==> src/rtl/decoder_scan_sequencer.sv <==
// rtl/decoder_scan_sequencer.sv - select/enable sequencer feeding a 4-to-16 decoder stage
// Optional one-clock anti-ghosting blank between indices when SCAN_BLANK_EN is defined.
module decoder_scan_sequencer #(
    parameter int DWELL_CYCLES = 4,
    parameter int LAST_INDEX   = 15
) (
    input  logic       clk,
    input  logic       rst,
    input  logic       start,
    input  logic       stop,
    input  logic       cont,
    output logic [3:0] sel,
    output logic       sel_en,
    output logic       busy,
    output logic       done,
    output logic       wrap_tick
);
    localparam logic [7:0] DWELL_LAST = 8'(DWELL_CYCLES - 1);
    localparam logic [3:0] SEL_LAST   = 4'(LAST_INDEX);

    typedef enum logic [1:0] {
        IDLE   = 2'd0,
        ACTIVE = 2'd1
`ifdef SCAN_BLANK_EN
        , BLANK = 2'd2
`endif
    } state_t;

    state_t     state;
    logic [7:0] dwell;

    always_ff @(posedge clk) begin
        if (rst) begin
            state     <= IDLE;
            sel       <= 4'd0;
            sel_en    <= 1'b0;
            busy      <= 1'b0;
            done      <= 1'b0;
            wrap_tick <= 1'b0;
            dwell     <= 8'd0;
        end else begin
            done      <= 1'b0;
            wrap_tick <= 1'b0;
            case (state)
                IDLE: begin
                    sel    <= 4'd0;
                    sel_en <= 1'b0;
                    busy   <= 1'b0;
                    dwell  <= 8'd0;
                    if (start && !stop) begin
                        state  <= ACTIVE;
                        sel_en <= 1'b1;
                        busy   <= 1'b1;
                    end
                end
                ACTIVE: begin
                    // stop outranks any dwell expiry landing in the same cycle
                    if (stop) begin
                        state  <= IDLE;
                        sel    <= 4'd0;
                        sel_en <= 1'b0;
                        busy   <= 1'b0;
                        dwell  <= 8'd0;
                    end else if (dwell == DWELL_LAST) begin
                        dwell <= 8'd0;
                        if (sel != SEL_LAST || cont) begin
                            sel       <= (sel == SEL_LAST) ? 4'd0 : sel + 4'd1;
                            wrap_tick <= (sel == SEL_LAST);
`ifdef SCAN_BLANK_EN
                            state  <= BLANK;
                            sel_en <= 1'b0;
`endif
                        end else begin
                            state  <= IDLE;
                            sel    <= 4'd0;
                            sel_en <= 1'b0;
                            busy   <= 1'b0;
                            done   <= 1'b1;
                        end
                    end else begin
                        dwell <= dwell + 8'd1;
                    end
                end
`ifdef SCAN_BLANK_EN
                BLANK: begin
                    // sel already points at the next index; only the enable is held off
                    if (stop) begin
                        state  <= IDLE;
                        sel    <= 4'd0;
                        sel_en <= 1'b0;
                        busy   <= 1'b0;
                    end else begin
                        state  <= ACTIVE;
                        sel_en <= 1'b1;
                    end
                    dwell <= 8'd0;
                end
`endif
                default: begin
                    state  <= IDLE;
                    sel    <= 4'd0;
                    sel_en <= 1'b0;
                    busy   <= 1'b0;
                    dwell  <= 8'd0;
                end
            endcase
        end
    end
endmodule

==> config.mk <==
export PLATFORM = asap7
export DESIGN_NAME = decoder_scan_sequencer
export DESIGN_NICKNAME = d
export VERILOG_FILES = /design/src/rtl/decoder_scan_sequencer.sv
export SDC_FILE = /design/constraint.sdc
export NUM_CORES = 1
export LEC_CHECK = 0
export ABC_AREA = 1
export BUFFER_PORTS_ARGS = -buffer_cell BUFx4_ASAP7_75t_R
export CORE_MARGIN = 1
export CORE_UTILIZATION = 55
export CORNER = TC
export DETAILED_ROUTE_END_ITERATION = 8
export GPL_TIMING_DRIVEN = 0
export PLACE_DENSITY = 0.78
export SKIP_CTS_REPAIR_TIMING = 1
export SYNTH_ARGS = -nofsm -noshare
export SYNTH_HDL_FRONTEND = slang
export SYNTH_SLANG_ARGS = --single-unit
export TNS_END_PERCENT = 10
==> constraint.sdc <==
# times in ps, capacitances in fF
create_clock -name clk -period 473 [get_ports clk]
set_input_delay 94.6 -clock clk [delete_from_list [all_inputs] [get_ports clk]]
set_output_delay 94.6 -clock clk [all_outputs]
set_load 3 [all_outputs]
==> results of run 1 <==
-- cells in the mapped netlist --
| cell type | instances | area share |
|---|---|---|
| AND2x2 | 7 | 0.051 |
| AND3x2 | 5 | 0.042 |
| AND4x1 | 1 | 0.0084 |
| AO21x1 | 3 | 0.022 |
| AOI21x1 | 7 | 0.068 |
| BUFx2 | 1 | 0.0060 |
| DFFHQNx1 | 16 | 0.39 |
| INVx1 | 18 | 0.065 |
| INVx2 | 2 | 0.0097 |
| NAND2x1 | 6 | 0.043 |
| NAND2x2 | 4 | 0.048 |
| NAND3x1 | 2 | 0.027 |
| NOR2x1 | 7 | 0.051 |
| NOR2x2 | 4 | 0.048 |
| NOR3x1 | 3 | 0.040 |
| OA21x2 | 1 | 0.0084 |
| OAI21x1 | 3 | 0.029 |
| OR2x2 | 1 | 0.0072 |
| OR3x1 | 2 | 0.014 |
| XOR2x2 | 2 | 0.027 |
-- registers in the layout, summed over array words and instances, names as in the netlist --
signal     count
state          1
sel            4
busy           1
done           1
wrap_tick      1
dwell          8
-- area by class of cell --
type | count | area, µm²
buffer | 1 | 0.07290
clock buffer | 4 | 0.3353
fill | 117 | 6.678
inverter | 20 | 0.9040
multi-input combinational | 58 | 6.444
sequential | 16 | 4.666
tap | 34 | 0.9914
timing repair buffer | 12 | 1.225
-- worst max-delay path by stage --
stage / depth (start not counted) / start / slack (ps) / end
detailed placement: 4 / rst / 216 / done$_SDFF_PP0_
CTS: 2 / sel[2]$_SDFFE_PP0P_ / 206 / sel[2]
global placement: 4 / rst / 217 / done$_SDFF_PP0_
global route: 2 / sel[2]$_SDFFE_PP0P_ / 201 / sel[2]
finish: 2 / sel[2]$_SDFFE_PP0P_ / 207 / sel[2]
floorplan: 3 / rst / 254 / done$_SDFF_PP0_
-- cell families after synthesis --
group,after synthesis,synth area share
and+or+nand+nor,42,0.3800
buffers and inverters,21,0.08082
DFF,16,0.3860
AOI/OAI and AO/OA,14,0.1267
xor gates and xnor gates,2,0.02654
-- worst reg2reg max path, stage by stage, from the launching register on --
cell	delay (ps)
DFFHQNx1	78
NAND2x2	23
NOR2x2	18
INVx2	13
NOR2x2	22
NOR2x2	25
AND3x2	33
-- metal layers --
metal | wire, µm | vias up
M5 | 5 | 0
M1 | - | 323
M4 | 13 | 10
M3 | 67 | 22
M2 | 63 | 362
M6 | 0 | 0
M7 | 0 | -
-- report_power, final --
| group | switching, mW | internal (mW) | total, mW |
|---|---|---|---|
| registers | 0.000318 | 0.0403 | 0.0406 |
| clock network | 0.0133 | 0.0104 | 0.0237 |
| logic | 0.00234 | 0.00221 | 0.00456 |
| total | 0.0159 | 0.0529 | 0.0688 |
-- per-stage QoR --
stage | utilization | cells
after global routing | 0.6867 | 145
after CTS | 0.6867 | 145
after detailed placement | 0.6710 | 141
after global placement | 0.6710 | 141
final | 0.6867 | 145
after floorplan | - | 95
==> results.txt, run 1 <==
The flow ran to the end, and the final reports show no timing, DRC or antenna violations. The number of nets in the synthesized netlist is 100. The cell count after synthesis is 95. The source of the worst register-to-register timing path is dwell[4]$_SDFF_PP0_.

The residual DRC count came out at 0. The area growth from synthesis to layout came out at 21.11%. The flop-to-flop setup slack came out at 252 ps.

The total routing resource utilization after global routing is 0.04898. The power density relative to cell area came out at roughly 4700 mW/mm². After the last flow step, the layout net total stands at 117. The worst endpoint data arrival time is 171 ps.

The instance area after placement is between 10 and 15 µm². The aggregate global routing overflow came out at 0. Headroom to the max-slew limit came out at 0.8066. The sequential-to-total area share from yosys stat is 0.3860. The detailed-placement wirelength estimate came out at 126.8 µm. The final setup violation count is 0.

The number of buffers inserted by port buffering is 12. The tool flagged a number of max-cap violations equal to 0. The critical path's largest stage delay is between 60 and 70 ps. The number of buffers added by the clock tree synthesis step came out at 3.

The worst setup path is launched from a flop. The final instance area came out at 14.64 µm². The start point of the worst min-delay path is sel[1]$_SDFFE_PP0P_. The cell count of the worst reg-to-reg path is 6. The leakage component of the power is 13.40 nW. The peak-usage layer in the global routing report is M2. The count of final max-slew check failures came to 0.

The first detailed-routing pass took 2 iterations. The overall power of the completed layout came out at just under 0.07 mW. For this run, global-route usage on M3 was measured as 0.08635.

The routing usage on M2 came out at 0.1080. Summed over all failing endpoints, the final setup total negative slack is 0 ps. Walking the worst path, the cells encountered are INVx1 -> BUFx4. The worst hold path belongs to the class reg2reg. The count of cell types in the netlist came out at 20. STA classifies the critical path endpoint as an output port. The fraction of M4 tracks used by global routing is 0.02818.

The die footprint is 44.72 µm². The number of global-route vias before repair came to 698. The critical path start-end classification is reg2out.

After floorplanning, the core was sized to cover 21.32 µm². The count of buffer and inverter cells on the critical path came out at 2. The number of top-level pins came out at 13. In the layout the commonest cells are INVx1 (18), DFFHQNx1 (16), BUFx4 (12). Clock tree synthesis selected as its root buffer the cell BUFx2.

The critical path data required time came out at 378 ps. The first-pass GRT wire length came out at 278 µm. TritonCTS built the clock tree. The critical-path maximum fanout is 3. Setup repair after global routing left no endpoint under its margin. The antenna cell count is 0. The time the final worst path needs with I/O delays and setup came out at 266.1 ps. The end point of the most critical hold path is sel[1]$_SDFFE_PP0P_. The number of nets with antenna violations after routing came out at 0.

The final layout contains routed wiring with a total length of ~150 µm. The largest vdd supply drop is 0.001773 V. The netlist area before placement came out at 12.09 µm².

The number of warnings printed during yosys synthesis is 1. The count of endpoints failing hold in the final timing report was 0. The final worst slack came out at 206.9 ps. The tightest hold path in the finished design has a slack of 57.56 ps. The width of the die came out at about 6.7 µm.

The maximum clock frequency came out at 3759 MHz. The clock reaches the later pin of the worst-skew pair after between 40 and 50 ps. The detailed router's first-iteration violation count is 7. The vertical die dimension came out at 6.687 µm. The endpoint of the worst register-to-register path is dwell[5]$_SDFF_PP0_. The row count came out at 17. The number of cells traversed by the worst hold path came out at 1. Across the routed clock network, the largest skew measured is 3.448 ps. The slew at the pin with the worst max-slew slack is 61.89 ps. The global placer's final weighted congestion came out at 0.4827. After clock tree synthesis, the clock-pin slew on the worst setup and hold paths is 30 ps.

The pin count of the biggest net entering global routing is 10. The share of the clock period used by the worst path after layout is 0.5625. After synthesis, the mean cell area works out to 0.1272 µm². The synthesized design contains 16 register bits. The number of buffers on the longest clock path is 2. For this configuration, the core starts out at a cell density of 0.5670. The fraction of layout instances using a drive strength above 1 came out at 0.3874. After detailed routing, the number of vias per cell comes to roughly 5. The cell family contributing the most delay on the critical path is flip-flops.

The clock net sink count came out at 16. The average wire per standard cell is 1.034 µm. The worst slack at placement is 216.4 ps.

The count of vias placed by the detailed router is 717. The number of levels in the clock H-tree is 1. On the critical path, the stage with the largest delay is an instance of DFFHQNx1. The library cell used most frequently in the layout, excluding fill and tap cells, is INVx1.
(Power assumes the default switching activity.)
==> run 2: changes to the inputs <==
--- a/config.mk
+++ b/config.mk
@@ -8,11 +8,11 @@
 export ABC_AREA = 1
 export BUFFER_PORTS_ARGS = -buffer_cell BUFx4_ASAP7_75t_R
 export CORE_MARGIN = 1
-export CORE_UTILIZATION = 55
+export CORE_UTILIZATION = 50
 export CORNER = TC
 export DETAILED_ROUTE_END_ITERATION = 8
 export GPL_TIMING_DRIVEN = 0
-export PLACE_DENSITY = 0.78
+export PLACE_DENSITY = 0.75
 export SKIP_CTS_REPAIR_TIMING = 1
 export SYNTH_ARGS = -nofsm -noshare
 export SYNTH_HDL_FRONTEND = slang
==> constraint.sdc (replaced) <==
# times in ps, capacitances in fF
create_clock -name clk -period 240 [get_ports clk]
set_input_delay 48 -clock clk [delete_from_list [all_inputs] [get_ports clk]]
set_output_delay 48 -clock clk [all_outputs]
set_load 3 [all_outputs]
==> run 2 against run 1 <==
Against the previous run:
- register-to-register slack worse by 230 ps
- highest routed layer unchanged
- die area up 7.0%
- clock skew up 0.087 ps
- non-clock buffer count unchanged
- global-route usage down 0.47 points
- critical path depth up 3
- critical endpoint is now dwell[5]$_SDFF_PP0_
- critical path type is now reg2reg
==> results.txt, run 2 (synthesized netlist as in run 1, its figures left out) <==
The number of buffers on the longest clock path came out at 2 (unchanged). The first-pass GRT wire length came out at 280 µm (was 278 µm). The number of levels in the clock H-tree came out at 1 (unchanged).

The worst slack at placement is 14.95 ps (was 216.4 ps). The fraction of layout instances using a drive strength above 1 was 0.3818 (was 0.3874). The critical path start-end classification was reg2reg (was reg2out). The cell count of the worst reg-to-reg path came out at 5 (was 6). The smallest hold slack came out at 18.63 ps (was 57.56 ps). The detailed router's first-iteration violation count is 11 (was 7). The worst endpoint data arrival time is 253 ps (was 171 ps). The post-detailed-routing wire length is 152 µm (was 150 µm). The register bank with the most flops was dwell (unchanged). The count of vias placed by the detailed router is 707 (was 717). The count of endpoints failing hold in the final timing report came out at 0 (unchanged).

The TritonCTS clock tree was built (unchanged). The clock latency reported for the late side of the worst-skew pair came to 43 ps (was 44 ps). The average wire per standard cell came out at 1.056 µm (was 1.034 µm). The count of max-cap constraint violations came to 0 (unchanged).

The slew at the pin with the worst max-slew slack came out at 60.48 ps (was 61.89 ps). The count of final max-slew check failures came to 0 (unchanged). The kind of start point of the critical path is a flop (unchanged).

The antenna cell count is 0 (unchanged). The pin count of the biggest net entering global routing came out at 9 (was 10). The width of the die was 6.916 µm (was 6.687 µm). The sort of element at the end of the critical path was a flop (was output port). The power density relative to cell area is 8591 mW/mm² (was 4700 mW/mm²). The final-layout setup total negative slack came out at 0 ps (unchanged). For the finished layout, the period the worst path requires is 221.6 ps.

The initial core utilization was 0.5418 (was 0.5670). The instance count after placement with tap cells included came to 141 (unchanged). The total routing resource utilization after global routing is 0.04430 (was 0.04898).

Commonest cells after routing, fill and taps aside: INVx1 (18), DFFHQNx1 (16), BUFx4 (12) (unchanged). The leakage component of the power came out at 13.26 nW (was 13.40 nW). The number of cells traversed by the worst hold path came out at 2 (was 1). The final worst slack came to 18.44 ps (was 206.9 ps). The length of routed M3 wiring came out at 68 µm (was 67 µm). The clock-pin transition on the worst setup and hold timing paths came out at 26 ps (was 30 ps). The area growth from synthesis to layout is 20.14% (was 21.11%). The residual DRC count came out at 0 (unchanged). The setup clock skew after layout is 3.535 ps (was 3.448 ps). The final setup violation count came to 0 (unchanged).

The critical-path maximum fanout is 8 (was 3). The aggregate global routing overflow is 0 (unchanged). Based on the critical path, the design can be clocked at up to 4514 MHz. The final cell count without fillers is 144 (was 145). Setup repair after global routing missed its margin: no (unchanged). The via count normalized by instance count came out at 4.910 (was 4.945).

The largest vdd supply drop came out at 0.003513 V (was 0.001773 V). The flip-flop count of the largest register after layout is 8 (unchanged). The cell at the root of the clock tree is BUFx2 (unchanged). The M4 routed wirelength is 4 µm (was 13 µm). The detailed-router iteration count before antenna repair is 2 (unchanged). The detailed-placement wirelength estimate is 129.2 µm (was 126.8 µm). The number of buffers inserted by port buffering came out at 12 (unchanged). The wire length on M2 is 70 µm (was 63 µm). The count of nets after finishing is 117 (unchanged).

The number of global-route vias before repair came out at 717 (was 698). The number of nets with antenna violations after routing is 0 (unchanged). Outcome: finished clean (unchanged). Largest regs: dwell: 8 flops, sel: 4 flops (unchanged). The leading cell type in the layout, fill and taps excluded is INVx1 (unchanged). The worst hold path class is in2reg (was reg2reg).

The number of top-level pins is 13 (unchanged). The critical path data required time is 272 ps (was 378 ps). The row count is 17 (unchanged). The share of the clock period used by the worst path after layout is 0.9232.

The worst slew margin relative to its limit came out at 0.8110 (was 0.8066). The die footprint came out at 47.83 µm² (was 44.72 µm²). The core utilization of the finished layout was 0.6510 (was 0.6867). The clock net sink count came to 16 (unchanged).

The vertical die dimension came out at 6.916 µm (was 6.687 µm). The core box area is 22.31 µm² (was 21.32 µm²). The number of buffers added by the clock tree synthesis step came to 3 (unchanged).

The global placer's final weighted congestion came out at 0.4614 (was 0.4827).
run 2: critical path, stage by stage, from the launching register on:
cell and delay, ps:
DFFHQNx1 72, NOR2x2 30, NAND2x2 23, NOR2x2 27, NOR2x2 24, AND3x2 33
run 2: where the power goes:
part	switching (mW)	leakage, nW	total, mW	internal, mW
Clock	0.0228	0.205	0.0358	0.0130
Combinational	0.00458	9.55	0.00895	0.00437
Sequential	0.000599	3.51	0.0800	0.0794
run 2: layer usage:
layer	part of all wire	global-route usage
M2	0.46	0.1025
M3	0.45	0.07932
M4	0.026	0.01372
M5	0.059	0.02189
M6	0	0
M7	0	0
run 2: final timing paths:
check | from | end | slack [ps]
worst max-delay path | dwell[0]$_SDFF_PP0_ | dwell[5]$_SDFF_PP0_ | 18
worst min-delay path | rst | busy$_SDFFE_PP0P_ | 19
worst min register to register | sel[1]$_SDFFE_PP0P_ | sel[1]$_SDFFE_PP0P_ | 57
worst max register to register | dwell[0]$_SDFF_PP0_ | dwell[5]$_SDFF_PP0_ | 18
run 2: cell type report:
| type | instances | area, µm² |
|---|---|---|
| repair buffers | 12 | 1.225 |
| well taps | 34 | 0.9914 |
| clock buffers | 3 | 0.2187 |
| inverters | 20 | 0.9040 |
| plain buffers | 1 | 0.07290 |
| multi-input cells | 58 | 6.444 |
| flip-flops and latches | 16 | 4.666 |
| fillers | 137 | 7.786 |
run 2: metrics by stage:
| stage | instance area, µm² | total power [mW] |
|---|---|---|
| 5_1_grt | 14.52 | 0.1277 |
| 4_1_cts | 14.52 | 0.1257 |
| 3_3_place_gp | 14.30 | 0.09243 |
| 3_5_place_dp | 14.30 | 0.09247 |
| 2_1_floorplan | 12.09 | 0.08893 |
| 6_report | 14.52 | 0.1248 |
==> run 3: changes to the inputs <==
--- a/config.mk
+++ b/config.mk
@@ -6,13 +6,12 @@
 export NUM_CORES = 1
 export LEC_CHECK = 0
 export ABC_AREA = 1
-export BUFFER_PORTS_ARGS = -buffer_cell BUFx4_ASAP7_75t_R
 export CORE_MARGIN = 1
-export CORE_UTILIZATION = 50
+export CORE_UTILIZATION = 35
 export CORNER = TC
 export DETAILED_ROUTE_END_ITERATION = 8
+export DONT_BUFFER_PORTS = 1
 export GPL_TIMING_DRIVEN = 0
-export PLACE_DENSITY = 0.75
 export SKIP_CTS_REPAIR_TIMING = 1
 export SYNTH_ARGS = -nofsm -noshare
 export SYNTH_HDL_FRONTEND = slang
==> run 3 against run 2 <==
Against the previous run:
- clock power up 30%
- die area up 30%
- fmax down 0.41%
- critical path depth unchanged
- largest cell class unchanged
- largest power group unchanged
==> results.txt, run 3 (synthesized netlist as in run 1, its figures left out) <==
The clock share of power is 0.349 (was 0.287). The instance area after placement came out at 13.31 µm² (was 14.30 µm²). The clock net sink count came to 16 (unchanged). The count of buffer and inverter cells on the critical path came out at 0 (unchanged). The total routing resource utilization after global routing was 0.03608 (was 0.04430).

The detailed-router iteration count before antenna repair came to 2 (unchanged). The kind of start point of the critical path is a flop (unchanged). The width of the die is 7.876 µm (was 6.916 µm). The cell at the root of the clock tree is BUFx2 (unchanged). The worst endpoint data arrival time is 258 ps (was 253 ps). The core utilization of the finished layout came out at 0.4149 (was 0.6510). The time the final worst path needs with I/O delays and setup came to 222.5 ps (was 221.6 ps). The slew at the pin with the worst max-slew slack was 60.46 ps (was 60.48 ps). The number of levels in the clock H-tree is 1 (unchanged). The register bank with the most flops is dwell (unchanged). The first-pass GRT wire length is 281 µm (was 280 µm). The worst hold path class is in2reg (unchanged). The final-layout setup total negative slack came out at 0 ps (unchanged).

The critical path data required time came out at 275 ps (was 272 ps). Largest regs: dwell: 8 flops, sel: 4 flops (unchanged). The initial core utilization is 0.3655 (was 0.5418).

The switching share of power came out at 0.2298 (was 0.2242). Commonest cells after routing, fill and taps aside: INVx1 (18), DFFHQNx1 (16), AND2x2 (7), NOR2x1 (7), AOI21x1 (7) (was INVx1 (18), DFFHQNx1 (16), BUFx4 (12)). The number of top-level pins was 13 (unchanged).

The gate family responsible for the most delay along the worst path is simple AND/OR/NAND/NOR gates (unchanged). The count of final max-slew check failures came to 0 (unchanged). The power density relative to cell area is 9675 mW/mm² (was 8591 mW/mm²). The row count is 21 (was 17). The area growth from synthesis to layout is 13.51% (was 20.14%). The core box area came out at 33.07 µm² (was 22.31 µm²).

The largest vdd supply drop is 0.003941 V (was 0.003513 V). The slowest library cell on the worst path is DFFHQNx1 (unchanged). The share of the clock period used by the worst path after layout came to 0.9269 (was 0.9232). The flop-to-flop setup slack came out at 18 ps (about the same). The final setup violation count came to 0 (unchanged).

The leading cell type in the layout, fill and taps excluded is INVx1 (unchanged). The die footprint came out at 62.03 µm² (was 47.83 µm²). The number of buffers added by the clock tree synthesis step is 3 (unchanged). The global placer's final weighted congestion came to 0.4867 (was 0.4614).

The flip-flop count of the largest register after layout is 8 (unchanged). The total internal power is 0.1022 mW (was 0.09677 mW). The critical-path maximum fanout came out at 8 (unchanged).

The leakage component of the power came out at 11.23 nW (was 13.26 nW). The aggregate global routing overflow is 0 (unchanged). The average wire per standard cell was 1.099 µm (was 1.056 µm). The clock latency reported for the late side of the worst-skew pair came out at 44 ps (was 43 ps).

The proportion of power drawn by combinational gates came out at 0.048 (was 0.072). The sequential group share of total power came out at 0.602 (was 0.641). The count of endpoints failing hold in the final timing report is 0 (unchanged). The residual DRC count came out at 0 (unchanged). The count of vias placed by the detailed router came out at 694 (was 707). The detailed router's first-iteration violation count came out at 10 (was 11). The post-detailed-routing wire length is 156 µm (was 152 µm). The source of the worst register-to-register timing path is dwell[0]$_SDFF_PP0_ (unchanged). The count of nets after finishing came out at 106 (was 117).

The final instance area came out at 13.72 µm² (was 14.52 µm²). The number of buffers inserted by port buffering was 0 (was 12). The number of nets with antenna violations after routing is 0 (unchanged). Setup repair after global routing missed its margin: no (unchanged).

Outcome: finished clean (unchanged). The fraction of layout instances using a drive strength above 1 is 0.3200 (was 0.3818). The pin count of the biggest net entering global routing came out at 10 (was 9). The detailed-placement wirelength estimate came out at 129.1 µm (was 129.2 µm). The vertical die dimension came out at 7.876 µm (was 6.916 µm).

The maximum clock frequency is 4495 MHz (was 4514 MHz). The critical path startpoint was dwell[0]$_SDFF_PP0_ (unchanged). The count of max-cap constraint violations is 0 (unchanged).

CP cell instances: NOR2x2 -> NAND2x2 -> NOR2x2 -> NOR2x2 -> AND3x2 (unchanged). The critical path start-end classification is reg2reg (unchanged). The via count normalized by instance count is 4.887 (was 4.910).

The sort of element at the end of the critical path is a flop (unchanged). The clock-pin transition on the worst setup and hold timing paths came out at 30 ps (was 26 ps). The worst slew margin relative to its limit came out at 0.8111 (was 0.8110). The start point of the worst min-delay path was rst (unchanged). The antenna cell count came out at 0 (unchanged). The cell repeated most along the worst path was NOR2x2 (unchanged).

The number of global-route vias before repair is 680 (was 717). The TritonCTS clock tree was built (unchanged). The number of buffers on the longest clock path is 2 (unchanged).

The net load switching power came to 0.03050 mW (was 0.02797 mW). The setup clock skew after layout was 3.263 ps (was 3.535 ps). The critical path's largest stage delay came to 73 ps (was 72 ps).
## run 3: cell types whose count changed in the layout (fill, tap and decap cells not counted), sizes merged
cell | previous run | this run
BUF | 16 | 6
## run 3: metal layers
metal  track usage  up-vias  routed length [µm]
M6               0        0                   0
M7               0        -                   0
M2         0.08614      362                  74
M5         0.01513        0                   7
M3         0.06011       20                  64
M1               -      301                   -
M4         0.01806       11                   9
## run 3: worst paths after layout
check	to	cells after the start
hold reg to reg	sel[1]$_SDFFE_PP0P_	1
setup reg to reg	dwell[5]$_SDFF_PP0_	5
setup / recovery	dwell[5]$_SDFF_PP0_	5
hold / removal	busy$_SDFFE_PP0P_	2
## run 3: power groups by stage
stage / registers, mW / clock network (mW) / logic [mW]
6_report: 0.0800 / 0.0464 / 0.00640
5_1_grt: 0.0799 / 0.0506 / 0.00677
4_1_cts: 0.0800 / 0.0474 / 0.00603
3_5_place_dp: 0.0835 / 0 / 0.00602
3_3_place_gp: 0.0834 / 0 / 0.00596
2_1_floorplan: 0.0834 / 0 / 0.00554
## run 3: area by class of cell
| cell class | instances | area, µm² |
|---|---|---|
| Fill cell | 169 | 19.35 |
| Multi-Input combinational cell | 58 | 6.444 |
| Buffer | 1 | 0.07290 |
| Timing Repair Buffer | 1 | 0.07290 |
| Inverter | 20 | 0.9040 |
| Sequential cell | 16 | 4.666 |
| Clock buffer | 4 | 0.3353 |
| Tap cell | 42 | 1.225 |
## run 3: stage by stage
step / hold WS, ps / total power [mW] / std cells / setup slack [ps]
5_1_grt: 5.889 / 0.1373 / 142 / 7.095
2_1_floorplan: 42.71 / 0.08893 / 95 / 28.93
4_1_cts: -11.12 / 0.1334 / 141 / 16.12
6_report: 9.553 / 0.1327 / 142 / 17.54
3_3_place_gp: 43.18 / 0.08940 / 137 / 16.41
3_5_place_dp: 43.18 / 0.08947 / 137 / 13.79
